[config.mk]
export PLATFORM = asap7
export DESIGN_NAME = regalu_sequencer
export DESIGN_NICKNAME = d
export VERILOG_FILES = /design/src/rtl/regalu_pkg.sv /design/src/rtl/regalu_instr_decode.sv /design/src/rtl/regalu_sequencer.sv
export SDC_FILE = /design/constraint.sdc
export NUM_CORES = 1
export LEC_CHECK = 0
export BUFFER_PORTS_ARGS = -buffer_cell BUFx2_ASAP7_75t_R
export CAP_MARGIN = 20
export CORE_AREA = 1 1 13.6 7.6
export CORNER = TC
export DETAILED_ROUTE_END_ITERATION = 7
export DIE_AREA = 0 0 14.6 8.6
export PLACE_DENSITY = 0.68
export SYNTH_ARGS = -nofsm -noshare
export SYNTH_HDL_FRONTEND = slang
export SYNTH_HIERARCHICAL = 1
export SYNTH_MINIMUM_KEEP_SIZE = 0
export SYNTH_SLANG_ARGS = --single-unit
[constraint.sdc]
# times in ps, capacitances in fF
create_clock -name clk -period 320 [get_ports clk]
set_input_delay 80 -clock clk [delete_from_list [all_inputs] [get_ports clk]]
set_output_delay 80 -clock clk [all_outputs]
set_load 2 [all_outputs]
[src/rtl/regalu_pkg.sv]
// Shared types and constants for the register-file + ALU instruction sequencer.
package regalu_pkg;

  localparam int unsigned OPCODE_W = 2;

  // Default instruction layout (ADDR_W=5, SEL_W=3): {opcode, alu_sel, dst, srcA, srcB}
  localparam int unsigned DEF_ADDR_W = 5;
  localparam int unsigned DEF_SEL_W  = 3;
  localparam int unsigned SRCB_LSB   = 0;
  localparam int unsigned SRCA_LSB   = DEF_ADDR_W;
  localparam int unsigned DST_LSB    = 2 * DEF_ADDR_W;
  localparam int unsigned SEL_LSB    = 3 * DEF_ADDR_W;
  localparam int unsigned OP_LSB     = SEL_LSB + DEF_SEL_W;
  localparam int unsigned INSTR_W    = OP_LSB + OPCODE_W;

  typedef enum logic [OPCODE_W-1:0] {
    OP_NOP  = 2'b00,
    OP_ALU  = 2'b01,
    OP_HALT = 2'b10,
    OP_RSVD = 2'b11
  } opcode_e;

  typedef enum logic [1:0] {
    S_IDLE,
    S_READ,
    S_WRITE,
    S_HALTED
  } state_e;

  localparam logic [DEF_SEL_W-1:0] ALU_PASS_A = 3'd0;
  localparam logic [DEF_SEL_W-1:0] ALU_ADD    = 3'd1;
  localparam logic [DEF_SEL_W-1:0] ALU_SUB    = 3'd2;
  localparam logic [DEF_SEL_W-1:0] ALU_AND    = 3'd3;
  localparam logic [DEF_SEL_W-1:0] ALU_OR     = 3'd4;
  localparam logic [DEF_SEL_W-1:0] ALU_XOR    = 3'd5;
  localparam logic [DEF_SEL_W-1:0] ALU_NOT_A  = 3'd6;
  localparam logic [DEF_SEL_W-1:0] ALU_PASS_B = 3'd7;

  function automatic int unsigned instr_width(input int unsigned addr_w, input int unsigned sel_w);
    return OPCODE_W + sel_w + 3 * addr_w;
  endfunction

endpackage

[src/rtl/regalu_instr_decode.sv]
// Combinational instruction field split and opcode classification.
module regalu_instr_decode
  import regalu_pkg::*;
#(
  parameter int unsigned ADDR_W = 5,
  parameter int unsigned SEL_W  = 3
) (
  input  logic [instr_width(ADDR_W, SEL_W)-1:0] instr,
  output logic [SEL_W-1:0]                      alu_sel,
  output logic [ADDR_W-1:0]                     dst,
  output logic [ADDR_W-1:0]                     src_a,
  output logic [ADDR_W-1:0]                     src_b,
  output logic                                  is_alu,
  output logic                                  is_halt,
  output logic                                  is_illegal
);

  localparam int unsigned B_LSB   = 0;
  localparam int unsigned A_LSB   = ADDR_W;
  localparam int unsigned D_LSB   = 2 * ADDR_W;
  localparam int unsigned S_LSB   = 3 * ADDR_W;
  localparam int unsigned OPC_LSB = S_LSB + SEL_W;

  opcode_e opcode;

  assign opcode     = opcode_e'(instr[OPC_LSB +: OPCODE_W]);
  assign alu_sel    = instr[S_LSB +: SEL_W];
  assign dst        = instr[D_LSB +: ADDR_W];
  assign src_a      = instr[A_LSB +: ADDR_W];
  assign src_b      = instr[B_LSB +: ADDR_W];
  assign is_alu     = (opcode == OP_ALU);
  assign is_halt    = (opcode == OP_HALT);
  assign is_illegal = (opcode == OP_RSVD);

endmodule

[src/rtl/regalu_sequencer.sv]
// Instruction sequencer: accepts one instruction, drives RF read/ALU select, then one write cycle.
module regalu_sequencer
  import regalu_pkg::*;
#(
  parameter int unsigned ADDR_W     = 5,
  parameter int unsigned SEL_W      = 3,
  parameter int unsigned COUNT_W    = 16,
  parameter bit          PROTECT_R0 = 1'b1
) (
  input  logic                                  clk,
  input  logic                                  reset,
  input  logic                                  instr_valid,
  output logic                                  instr_ready,
  input  logic [instr_width(ADDR_W, SEL_W)-1:0] instr,
  output logic                                  RF_W_en,
  output logic [ADDR_W-1:0]                     RF_W_addr,
  output logic [ADDR_W-1:0]                     RF_Ra_addr,
  output logic [ADDR_W-1:0]                     RF_Rb_addr,
  output logic [SEL_W-1:0]                      ALU_sel,
  output logic                                  busy,
  output logic                                  done,
  output logic                                  halted,
  output logic                                  illegal,
  output logic [COUNT_W-1:0]                    instr_count
);

  state_e              state, state_nx;
  logic [SEL_W-1:0]    dec_sel;
  logic [ADDR_W-1:0]   dec_dst, dec_a, dec_b;
  logic                is_alu, is_halt, is_illegal, accept;

  logic                ready_nx, we_nx, busy_nx, done_nx, halted_nx, illegal_nx;
  logic [ADDR_W-1:0]   wa_nx, ra_nx, rb_nx;
  logic [SEL_W-1:0]    sel_nx;
  logic [COUNT_W-1:0]  count_nx;

  regalu_instr_decode #(.ADDR_W(ADDR_W), .SEL_W(SEL_W)) u_decode (
    .instr      (instr),
    .alu_sel    (dec_sel),
    .dst        (dec_dst),
    .src_a      (dec_a),
    .src_b      (dec_b),
    .is_alu     (is_alu),
    .is_halt    (is_halt),
    .is_illegal (is_illegal)
  );

  assign accept = instr_valid && instr_ready && (state == S_IDLE);

  // Outputs are registered alongside the state; the comb blocks compute their next values.
  always_ff @(posedge clk or posedge reset) begin
    if (reset) begin
      state       <= S_IDLE;
      instr_ready <= 1'b1;
      RF_W_en     <= 1'b0;
      RF_W_addr   <= '0;
      RF_Ra_addr  <= '0;
      RF_Rb_addr  <= '0;
      ALU_sel     <= '0;
      busy        <= 1'b0;
      done        <= 1'b0;
      halted      <= 1'b0;
      illegal     <= 1'b0;
      instr_count <= '0;
    end else begin
      state       <= state_nx;
      instr_ready <= ready_nx;
      RF_W_en     <= we_nx;
      RF_W_addr   <= wa_nx;
      RF_Ra_addr  <= ra_nx;
      RF_Rb_addr  <= rb_nx;
      ALU_sel     <= sel_nx;
      busy        <= busy_nx;
      done        <= done_nx;
      halted      <= halted_nx;
      illegal     <= illegal_nx;
      instr_count <= count_nx;
    end
  end

  always_comb begin
    state_nx = state;
    unique case (state)
      S_IDLE: begin
        if (accept && is_alu)       state_nx = S_READ;
        else if (accept && is_halt) state_nx = S_HALTED;
      end
      S_READ:   state_nx = S_WRITE;
      S_WRITE:  state_nx = S_IDLE;
      S_HALTED: state_nx = S_HALTED;
      default:  state_nx = S_IDLE;
    endcase
  end

  always_comb begin
    ready_nx   = (state_nx == S_IDLE);
    busy_nx    = (state_nx == S_READ) || (state_nx == S_WRITE);
    halted_nx  = (state_nx == S_HALTED);
    we_nx      = 1'b0;
    done_nx    = 1'b0;
    wa_nx      = RF_W_addr;
    ra_nx      = RF_Ra_addr;
    rb_nx      = RF_Rb_addr;
    sel_nx     = ALU_sel;
    illegal_nx = illegal;
    count_nx   = instr_count;

    if (accept) begin
      if (is_alu) begin
        wa_nx  = dec_dst;
        ra_nx  = dec_a;
        rb_nx  = dec_b;
        sel_nx = dec_sel;
      end else begin
        // NOP/reserved retire now with a done pulse; HALT retires silently.
        count_nx = instr_count + COUNT_W'(1);
        done_nx  = !is_halt;
      end
      if (is_illegal) illegal_nx = 1'b1;
    end

    if (state == S_READ)
      we_nx = !(PROTECT_R0 && (RF_W_addr == '0));

    if (state == S_WRITE) begin
      done_nx  = 1'b1;
      count_nx = instr_count + COUNT_W'(1);
    end
  end

endmodule

==> reports/metrics.csv, run 1 <==
metric,value,unit
max-slew violation count,0,
cts repair resizes,0,
static leakage,24.6,nW
M2 WL,245,µm
"reg-to-reg slack, setup",38,ps
GP Congestion,0.522,
min Tclk post-route,282,ps
clock sink total,42,
post-route DRC violation count,0,
die area,126,µm²
DR iter-0 viols,35,
clock tree buffer depth,2,
CP max stage cell,DFFASRHQNx1,
IO buf count,62,
Synth Instances,204,
top sig layer,M5,
row cnt,24,
drt total wl,553,µm
fill count,441,
vias in the first global route,1850,
area of the multi-input gates,9.68,µm²
R2R depth,5,
syn_area_per_cell,0.145,µm²
post-synthesis sequential area ratio,0.539,
"Cell Area, Placed",36.1,µm²
first-pass GRT wire length,883,µm
worst slew pin tran,121,ps
Critical Path Source Type,flip-flop,
cell chain of the critical path,OR4x1 -> OR4x1 -> OR2x2 -> OR3x1 -> XNOR2x2,
peak fanout along the critical path,10,
crit-path max cell delay,73,ps
routed vias,1947,
Global Route Usage Sum,0.0566,
post-route cell area,36.7,µm²
crit end category,flip-flop,
Final period util,0.880,
CTS Buf Count,5,
wire length per cell,1.60,µm
Critical R2R Launch,instr_count[3],
CP startpoint,instr_count[3],
ANT cells,0,
CTS tree,built,
Hold Startpoint,instr[3],
Post-CTS Setup Inserts,0,
initial core utilization,0.364,
clock latency on the worst-skew pair,56,ps
Synth cell types,24,
Core Region,81.2,µm²
drt pass-1 iters,3,
Ports,63,
post-route ant nets,0,
CP Data Arrival Time,321,ps
M4 WL,67,µm
final setup violation count,0,
"CTS clk-pin slew, worst paths",23,ps
largest net degree at the start of global routing,29,
remaining global-route overflow,0,
hold path cells,2,
final core occ,0.452,
Via-to-Cell Ratio,5.64,
Most common cell on crit path,OR4x1,
Clock Skew,3.55,ps
hold_ws,44.3,ps
Syn-to-layout area delta,24.3,%
Hold Path Class,in2reg,
worst slew margin relative to its limit,0.621,
synthesized flop and latch total,42,
Nets,320,
synthesis warning total,33,
critical path required time,359,ps
setup TNS,0,ps
status,"finished, final reports clean",
RSZ-0062 raised after global routing,no,
Power Density,17800,nW/µm²
max cap viols,0,
Die Span Y,8.60,µm
Max VDD drop,3480,µV
Post-Syn Area,29.6,µm²
Crit Path Class,reg2reg,
Hold Fails Final Rpt,0,
Die W,14.6,µm
WL M3,216,µm
post-DP HPWL,430,µm
Fmax,3550,MHz
Seq. cell area,15.9,µm²
share of layout cells above drive strength 1,0.397,
CTS root buf,BUFx4,
# hold bufs at CTS,0,
CTS HTree Levels,2,
placed cells by master, fill, tap and decap left out, drive strengths merged, types with 3 or more instances in the layout:
cell / n
AND2: 8
INV: 47
OA21: 19
OR3: 8
OAI21: 5
DFFASRHQN: 42
XNOR2: 12
TIEHI: 42
AO21: 20
OR4: 7
BUF: 76
NOR2: 3
synthesized netlist by cell type (all sizes together):
| cell | n | share of area |
|---|---|---|
| INV | 47 | 0.071 |
| DFFASRHQN | 42 | 0.54 |
| BUF | 24 | 0.062 |
| AO21 | 20 | 0.059 |
| OA21 | 19 | 0.066 |
| XNOR2 | 12 | 0.067 |
| AND2 | 8 | 0.026 |
| OR3 | 8 | 0.024 |
| OR4 | 7 | 0.024 |
| OAI21 | 5 | 0.020 |
| NOR2 | 3 | 0.0089 |
| AND4 | 1 | 0.0035 |
| AO22 | 1 | 0.0044 |
| NAND2 | 1 | 0.0030 |
| OA211 | 1 | 0.0039 |
| OA31 | 1 | 0.0074 |
| OAI22 | 1 | 0.0049 |
| OR2 | 1 | 0.0030 |
| OR5 | 1 | 0.0039 |
| TIEHI | 1 | 0.0015 |
flip-flops by register name, summed over array words and instances (netlist names):
register,count
halted,1
RF_Rb_addr,5
illegal,1
RF_W_en,1
instr_count,16
ALU_sel,3
RF_Ra_addr,5
done,1
state,2
instr_ready,1
RF_W_addr,5
busy,1
logic make-up (layout without fill, tap and decap cells):
kind of cell / count (synthesis) / after routing / share of synthesized area
and+or+nand+nor: 30 / 30 / 0.0957
DFF: 42 / 42 / 0.539
other: 1 / 42 / 0.00148
buffers and inverters: 71 / 123 / 0.132
xor gates and xnor gates: 12 / 12 / 0.0666
AOI/OAI and AO/OA: 48 / 48 / 0.165
metal layers:
layer  up-vias  GRT usage
M7           -          0
M6           0          0
M5           0     0.0209
M4          34     0.0357
M3         102     0.0855
M2        1054      0.140
M1         757          -
area by class of cell:
class	instances	share of cell area
well taps	48	0.0381
tie cells	42	0.0500
clock buffers	7	0.0179
repair buffers	69	0.140
flip-flops and latches	42	0.434
multi-input cells	90	0.264
inverters	47	0.0572
worst max-delay path: cells and delay by family (launching register included):
| family | cells | cell delay, ps |
|---|---|---|
| simple gates | 4 | 158 |
| flops | 1 | 73 |
| xor+xnor | 1 | 31 |
path summary, 6_finish.rpt:
check                             endpoint
max                        instr_count[10]
min                          RF_Rb_addr[3]
max reg2reg                instr_count[10]
min reg2reg                instr_count[15]
max in group asynchronous    RF_Ra_addr[4]
min in group asynchronous  instr_count[15]
stage by stage:
step / std cells / total power, W / worst slack (ps)
4_1_cts: 345 / 0.000662 / 39.2
5_1_grt: 345 / 0.000683 / 30.3
3_5_place_dp: 338 / 0.000582 / 29.0
2_1_floorplan: 245 / 0.000489 / 32.4
3_3_place_gp: 338 / 0.000579 / 31.9
6_report: 345 / 0.000655 / 38.5
report_power, final:
group / total [W] / switching, W / leakage [nW] / internal [W]
combinational: 0.000308 / 0.000148 / 16.2 / 0.000160
clock: 0.0000809 / 0.0000464 / 0.733 / 0.0000345
sequential: 0.000266 / 0.0000313 / 7.72 / 0.000235
total: 0.000655 / 0.000225 / 24.6 / 0.000430
Power figures use the tool's default switching activity.
==> run 2, diff against run 1 <==
--- a/config.mk
+++ b/config.mk
@@ -5,15 +5,17 @@
 export SDC_FILE = /design/constraint.sdc
 export NUM_CORES = 1
 export LEC_CHECK = 0
-export BUFFER_PORTS_ARGS = -buffer_cell BUFx2_ASAP7_75t_R
+export BUFFER_PORTS_ARGS = -buffer_cell BUFx4_ASAP7_75t_R
 export CAP_MARGIN = 20
 export CORE_AREA = 1 1 13.6 7.6
 export CORNER = TC
 export DETAILED_ROUTE_END_ITERATION = 7
 export DIE_AREA = 0 0 14.6 8.6
 export PLACE_DENSITY = 0.68
+export RECOVER_POWER = 50
 export SYNTH_ARGS = -nofsm -noshare
 export SYNTH_HDL_FRONTEND = slang
 export SYNTH_HIERARCHICAL = 1
 export SYNTH_MINIMUM_KEEP_SIZE = 0
 export SYNTH_SLANG_ARGS = --single-unit
+export TNS_END_PERCENT = 30
==> run 2 against run 1 <==
Against the previous run: non-clock buffer count did not move; combinational power rose by 12%; wire length rose by 2.7%; critical path depth did not move; clock skew barely moved; flip-flop and latch count did not move; die area did not move.
==> reports/metrics.csv, run 2 (synthesis results as in run 1) <==
metric,value,unit,change
status,"finished, final reports clean",,unchanged
Max VDD drop,3630,µV,was 3480 µV
static leakage,28.8,nW,was 24.6 nW
Hold Path Class,in2reg,,unchanged
Critical Path Source Type,flip-flop,,unchanged
Most common cell on crit path,OR4x1,,unchanged
layer with the highest usage,M2,,unchanged
RSZ-0062 raised after global routing,no,,unchanged
remaining global-route overflow,0,,unchanged
largest net degree at the start of global routing,26,,was 29
Critical R2R Launch,instr_count[3],,unchanged
"CTS clk-pin slew, worst paths",25,ps,was 23 ps
routed vias,1945,,was 1947
"reg-to-reg slack, setup",36,ps,was 38 ps
IO buf count,62,,unchanged
first-pass GRT wire length,920,µm,was 883 µm
CTS root buf,BUFx4,,unchanged
"commonest non-fill, non-tap cell in the layout",BUFx4,,was BUFx2
M4 global-route usage,0.0386,,was 0.0357
ANT cells,0,,unchanged
post-DP HPWL,438,µm,was 430 µm
Crit Path Class,reg2reg,,unchanged
drt pass-1 iters,2,,was 3
M3 Use GR,0.0926,,was 0.0855
Post-CTS Setup Inserts,0,,unchanged
Hold Startpoint,instr[4],,was instr[3]
post-route cell area,38.8,µm²,was 36.7 µm²
"CP delay by family, top",simple AND/OR/NAND/NOR gates,,unchanged
final setup violation count,0,,unchanged
Final period util,0.887,,was 0.880
most frequent cells in the layout,"BUFx4, INVx1, DFFASRHQNx1, TIEHIx1, AO21x1",,"was BUFx2, INVx1, DFFASRHQNx1, TIEHIx1, AO21x1"
CP max stage cell,DFFASRHQNx1,,unchanged
min Tclk post-route,284,ps,was 282 ps
wire length per cell,1.64,µm,was 1.60 µm
crit end category,flip-flop,,unchanged
"Cell Area, Placed",37.9,µm²,was 36.1 µm²
# hold bufs at CTS,0,,unchanged
M2 usage,0.137,,was 0.140
Largest register FFs,16,,unchanged
DR iter-0 viols,40,,was 35
die area,126,µm²,unchanged
Global Route Usage Sum,0.0586,,was 0.0566
cell chain of the critical path,OR4x1 -> OR4x1 -> OR2x2 -> OR3x1 -> XNOR2x2,,unchanged
GP Congestion,0.508,,was 0.522
Die Span Y,8.60,µm,unchanged
Hold Fails Final Rpt,0,,unchanged
Syn-to-layout area delta,31.3,%,was 24.3%
Nets,320,,unchanged
max cap viols,0,,unchanged
Die W,14.6,µm,unchanged
Core Region,81.2,µm²,unchanged
CTS Buf Count,5,,unchanged
Ports,63,,unchanged
Power Density,18500,nW/µm²,was 17800 nW/µm²
clock tree buffer depth,2,,unchanged
critical path required time,360,ps,was 359 ps
Worst Path Buf+Inv,0,,unchanged
share of layout cells above drive strength 1,0.396,,was 0.397
worst r2r dst,instr_count[10],,unchanged
cts repair resizes,0,,unchanged
drt total wl,568,µm,was 553 µm
hold path cells,2,,unchanged
fill count,444,,was 441
post-route ant nets,0,,unchanged
CP Data Arrival Time,324,ps,was 321 ps
worst slew pin tran,217,ps,was 121 ps
vias in the first global route,1873,,was 1850
Crit path depth,5,,unchanged
Biggest register,instr_count,,unchanged
Fmax,3520,MHz,was 3550 MHz
CTS tree,built,,unchanged
initial core utilization,0.364,,unchanged
clock latency on the worst-skew pair,57,ps,was 56 ps
setup TNS,0,ps,unchanged
Via-to-Cell Ratio,5.62,,was 5.64
crit-path max cell delay,73,ps,about the same
peak fanout along the critical path,10,,unchanged
WHS Endpoint,RF_Rb_addr[4],,was RF_Rb_addr[3]
CTS HTree Levels,2,,unchanged
Clock Skew,3.54,ps,was 3.55 ps
row cnt,24,,unchanged
clock sink total,42,,unchanged
R2R depth,5,,unchanged
post-route DRC violation count,0,,unchanged
max-slew violation count,0,,unchanged
worst slew margin relative to its limit,0.322,,was 0.621
[run 2: changes by cell type in the layout (fill, tap and decap cells not counted), sizes merged]
cell  before  now
INV       47   48
[run 2: worst max-delay path by stage]
stage,startpoint,end
floorplan,instr_count[2],instr_count[15]
global placement,instr[19],instr_count[4]
detailed placement,instr[19],instr_count[4]
CTS,instr_count[3],instr_count[10]
global route,instr_count[3],instr_count[13]
finish,instr_count[3],instr_count[10]
[run 2: layer usage]
| metal | up-vias | wire length, µm |
|---|---|---|
| M1 | 758 | - |
| M2 | 1037 | 243 |
| M3 | 116 | 228 |
| M4 | 34 | 72 |
| M5 | 0 | 23 |
| M6 | 0 | 0 |
| M7 | - | 0 |
[run 2: report_power, final]
| part | switching (W) | total, W | leakage [nW] | internal (W) |
|---|---|---|---|---|
| Sequential | 0.0000318 | 0.000267 | 7.72 | 0.000235 |
| Clock | 0.0000506 | 0.000106 | 1.29 | 0.0000557 |
| Combinational | 0.000148 | 0.000345 | 19.8 | 0.000197 |
[run 2: worst reg2reg max path: cells and delay by family (launching register included)]
family                    cells  stage delay [ps]
and+or+nand+nor               4              164
DFF                           1               73
xor gates and xnor gates      1               31
[run 2: cell type report]
cell class / instances / area (µm²) / share of cell area
sequential: 42 / 15.9 / 0.410
clock buffer: 7 / 0.919 / 0.0237
multi-input combinational: 90 / 9.68 / 0.250
timing repair buffer: 69 / 6.88 / 0.177
clock inverter: 1 / 0.0729 / 0.00188
tie: 42 / 1.84 / 0.0474
inverter: 47 / 2.08 / 0.0537
tap: 48 / 1.40 / 0.0361
[run 2: per-stage QoR]
stage | utilization | hold WS [ps] | total power, W | setup slack (ps) | cells
after global routing | 0.478 | 45.7 | 0.000747 | 32.9 | 346
final | 0.478 | 49.5 | 0.000718 | 36.0 | 346
after global placement | 0.467 | 66.5 | 0.000617 | 27.2 | 338
after floorplan | - | 63.9 | 0.000489 | 32.4 | 245
after detailed placement | 0.467 | 67.3 | 0.000621 | 25.0 | 338
after CTS | 0.480 | 48.1 | 0.000726 | 39.2 | 346
==> run 3, diff against run 2 <==
--- a/config.mk
+++ b/config.mk
@@ -13,6 +13,7 @@
 export DIE_AREA = 0 0 14.6 8.6
 export PLACE_DENSITY = 0.68
 export RECOVER_POWER = 50
+export SLEW_MARGIN = 20
 export SYNTH_ARGS = -nofsm -noshare
 export SYNTH_HDL_FRONTEND = slang
 export SYNTH_HIERARCHICAL = 1
==> constraint.sdc (replaced) <==
# times in ps, capacitances in fF
create_clock -name clk -period 320 [get_ports clk]
set_input_delay 80 -clock clk [delete_from_list [all_inputs] [get_ports clk]]
set_output_delay 80 -clock clk [all_outputs]
set_load 10 [all_outputs]
==> run 3 against run 2 <==
Against the previous run: sequential share of layout area about the same; total power up 26%; utilization about the same.
==> reports/metrics.csv, run 3 (synthesis results as in run 1) <==
metric,value,unit,change
Biggest register,instr_count,,unchanged
Clock Skew,3.54,ps,unchanged
post-route cell area,38.8,µm²,about the same
max cap viols,0,,unchanged
Hold Fails Final Rpt,0,,unchanged
Power Density,23300,nW/µm²,was 18500 nW/µm²
worst slew pin tran,217,ps,unchanged
CTS Buf Count,5,,unchanged
drt total wl,568,µm,unchanged
WL M3,228,µm,unchanged
"Cell Area, Placed",37.9,µm²,unchanged
Core Region,81.2,µm²,unchanged
"reg-to-reg slack, setup",36,ps,about the same
RSZ-0062 raised after global routing,no,,unchanged
"commonest non-fill, non-tap cell in the layout",BUFx4,,unchanged
initial core utilization,0.364,,unchanged
clock latency on the worst-skew pair,57,ps,about the same
Hold Path Class,in2reg,,unchanged
largest net degree at the start of global routing,26,,unchanged
Ports,63,,unchanged
most frequent cells in the layout,"BUFx4, INVx1, DFFASRHQNx1, TIEHIx1, AO21x1",,unchanged
M4 WL,71,µm,was 72 µm
cts repair resizes,0,,unchanged
# hold bufs at CTS,0,,unchanged
Fmax,3480,MHz,was 3520 MHz
fill count,444,,unchanged
Nets,320,,unchanged
Die W,14.6,µm,unchanged
IO buf count,62,,unchanged
final setup violation count,0,,unchanged
vias in the first global route,1873,,unchanged
max-slew violation count,0,,unchanged
Post-CTS Setup Inserts,0,,unchanged
CP Data Arrival Time,208,ps,was 324 ps
CTS tree,built,,unchanged
clock tree buffer depth,2,,unchanged
share of layout cells above drive strength 1,0.396,,unchanged
Largest register FFs,16,,unchanged
row cnt,24,,unchanged
Syn-to-layout area delta,31.2,%,was 31.3%
Crit Path Class,reg2out,,was reg2reg
worst slew margin relative to its limit,0.322,,unchanged
DR iter-0 viols,40,,unchanged
peak fanout along the critical path,4,,was 10
ANT cells,0,,unchanged
"CTS clk-pin slew, worst paths",25,ps,about the same
clock sink total,42,,unchanged
wire length per cell,1.64,µm,unchanged
Max VDD drop,4070,µV,was 3630 µV
post-DP HPWL,438,µm,unchanged
status,"finished, final reports clean",,unchanged
GP Congestion,0.508,,unchanged
CTS root buf,BUFx4,,unchanged
routed vias,1945,,unchanged
post-route ant nets,0,,unchanged
static leakage,28.7,nW,was 28.8 nW
Die Span Y,8.60,µm,unchanged
top sig layer,M5,,unchanged
crit end category,primary output,,was flip-flop
Final period util,0.899,,was 0.887
drt pass-1 iters,2,,unchanged
setup TNS,0,ps,unchanged
first-pass GRT wire length,920,µm,unchanged
post-route DRC violation count,0,,unchanged
critical path required time,240,ps,was 360 ps
die area,126,µm²,unchanged
remaining global-route overflow,0,,unchanged
Global Route Usage Sum,0.0586,,unchanged
Critical Path Source Type,flip-flop,,unchanged
min Tclk post-route,288,ps,was 284 ps
Via-to-Cell Ratio,5.62,,unchanged
M2 WL,244,µm,was 243 µm
CTS HTree Levels,2,,unchanged
[run 3: per-layer routing]
metal | track usage | vias to the layer above
M7 | 0 | -
M6 | 0 | 0
M5 | 0.0229 | 0
M4 | 0.0386 | 34
M3 | 0.0926 | 116
M2 | 0.137 | 1037
M1 | - | 758
[run 3: area by class of cell]
| type | count | area [µm²] | area share |
|---|---|---|---|
| Sequential cell | 42 | 15.9 | 0.411 |
| Multi-Input combinational cell | 90 | 9.68 | 0.250 |
| Timing Repair Buffer | 69 | 6.85 | 0.177 |
| Inverter | 47 | 2.08 | 0.0538 |
| Tie cell | 42 | 1.84 | 0.0474 |
| Tap cell | 48 | 1.40 | 0.0361 |
| Clock buffer | 7 | 0.919 | 0.0237 |
| Clock inverter | 1 | 0.0729 | 0.00188 |
[run 3: where the power goes]
part           internal (W)  switching (W)  total [W]
clock network     0.0000557      0.0000506   0.000106
logic              0.000201       0.000328   0.000529
registers          0.000235      0.0000318   0.000267
total              0.000492       0.000411   0.000902
[run 3: path summary, 6_finish.rpt]
check	cells after the start	startpoint	end
setup / recovery	3	instr_count[1]	instr_count[1]
hold / removal	2	instr[4]	RF_Rb_addr[4]
setup reg to reg	5	instr_count[3]	instr_count[10]
hold reg to reg	2	instr_count[15]	instr_count[15]
max in group asynchronous	3	reset	busy
min in group asynchronous	2	reset	instr_count[13]
[run 3: through the flow]
step                       util  total power [W]  setup WS (ps)  std cells  hold WS (ps)
after floorplan               -         0.000671           32.4        245          63.9
after global placement    0.467         0.000803           27.2        338          66.5
after detailed placement  0.467         0.000806           25.0        338          67.3
after CTS                 0.480         0.000911           30.4        346          48.1
after global routing      0.478         0.000931           24.5        346          45.7
final                     0.478         0.000902           32.3        346          49.5
[run 3: worst max-delay path: stages (launching register included)]
cell and delay [ps]:
DFFASRHQNx1 69, BUFx3 29, INVx1 14, BUFx4 37
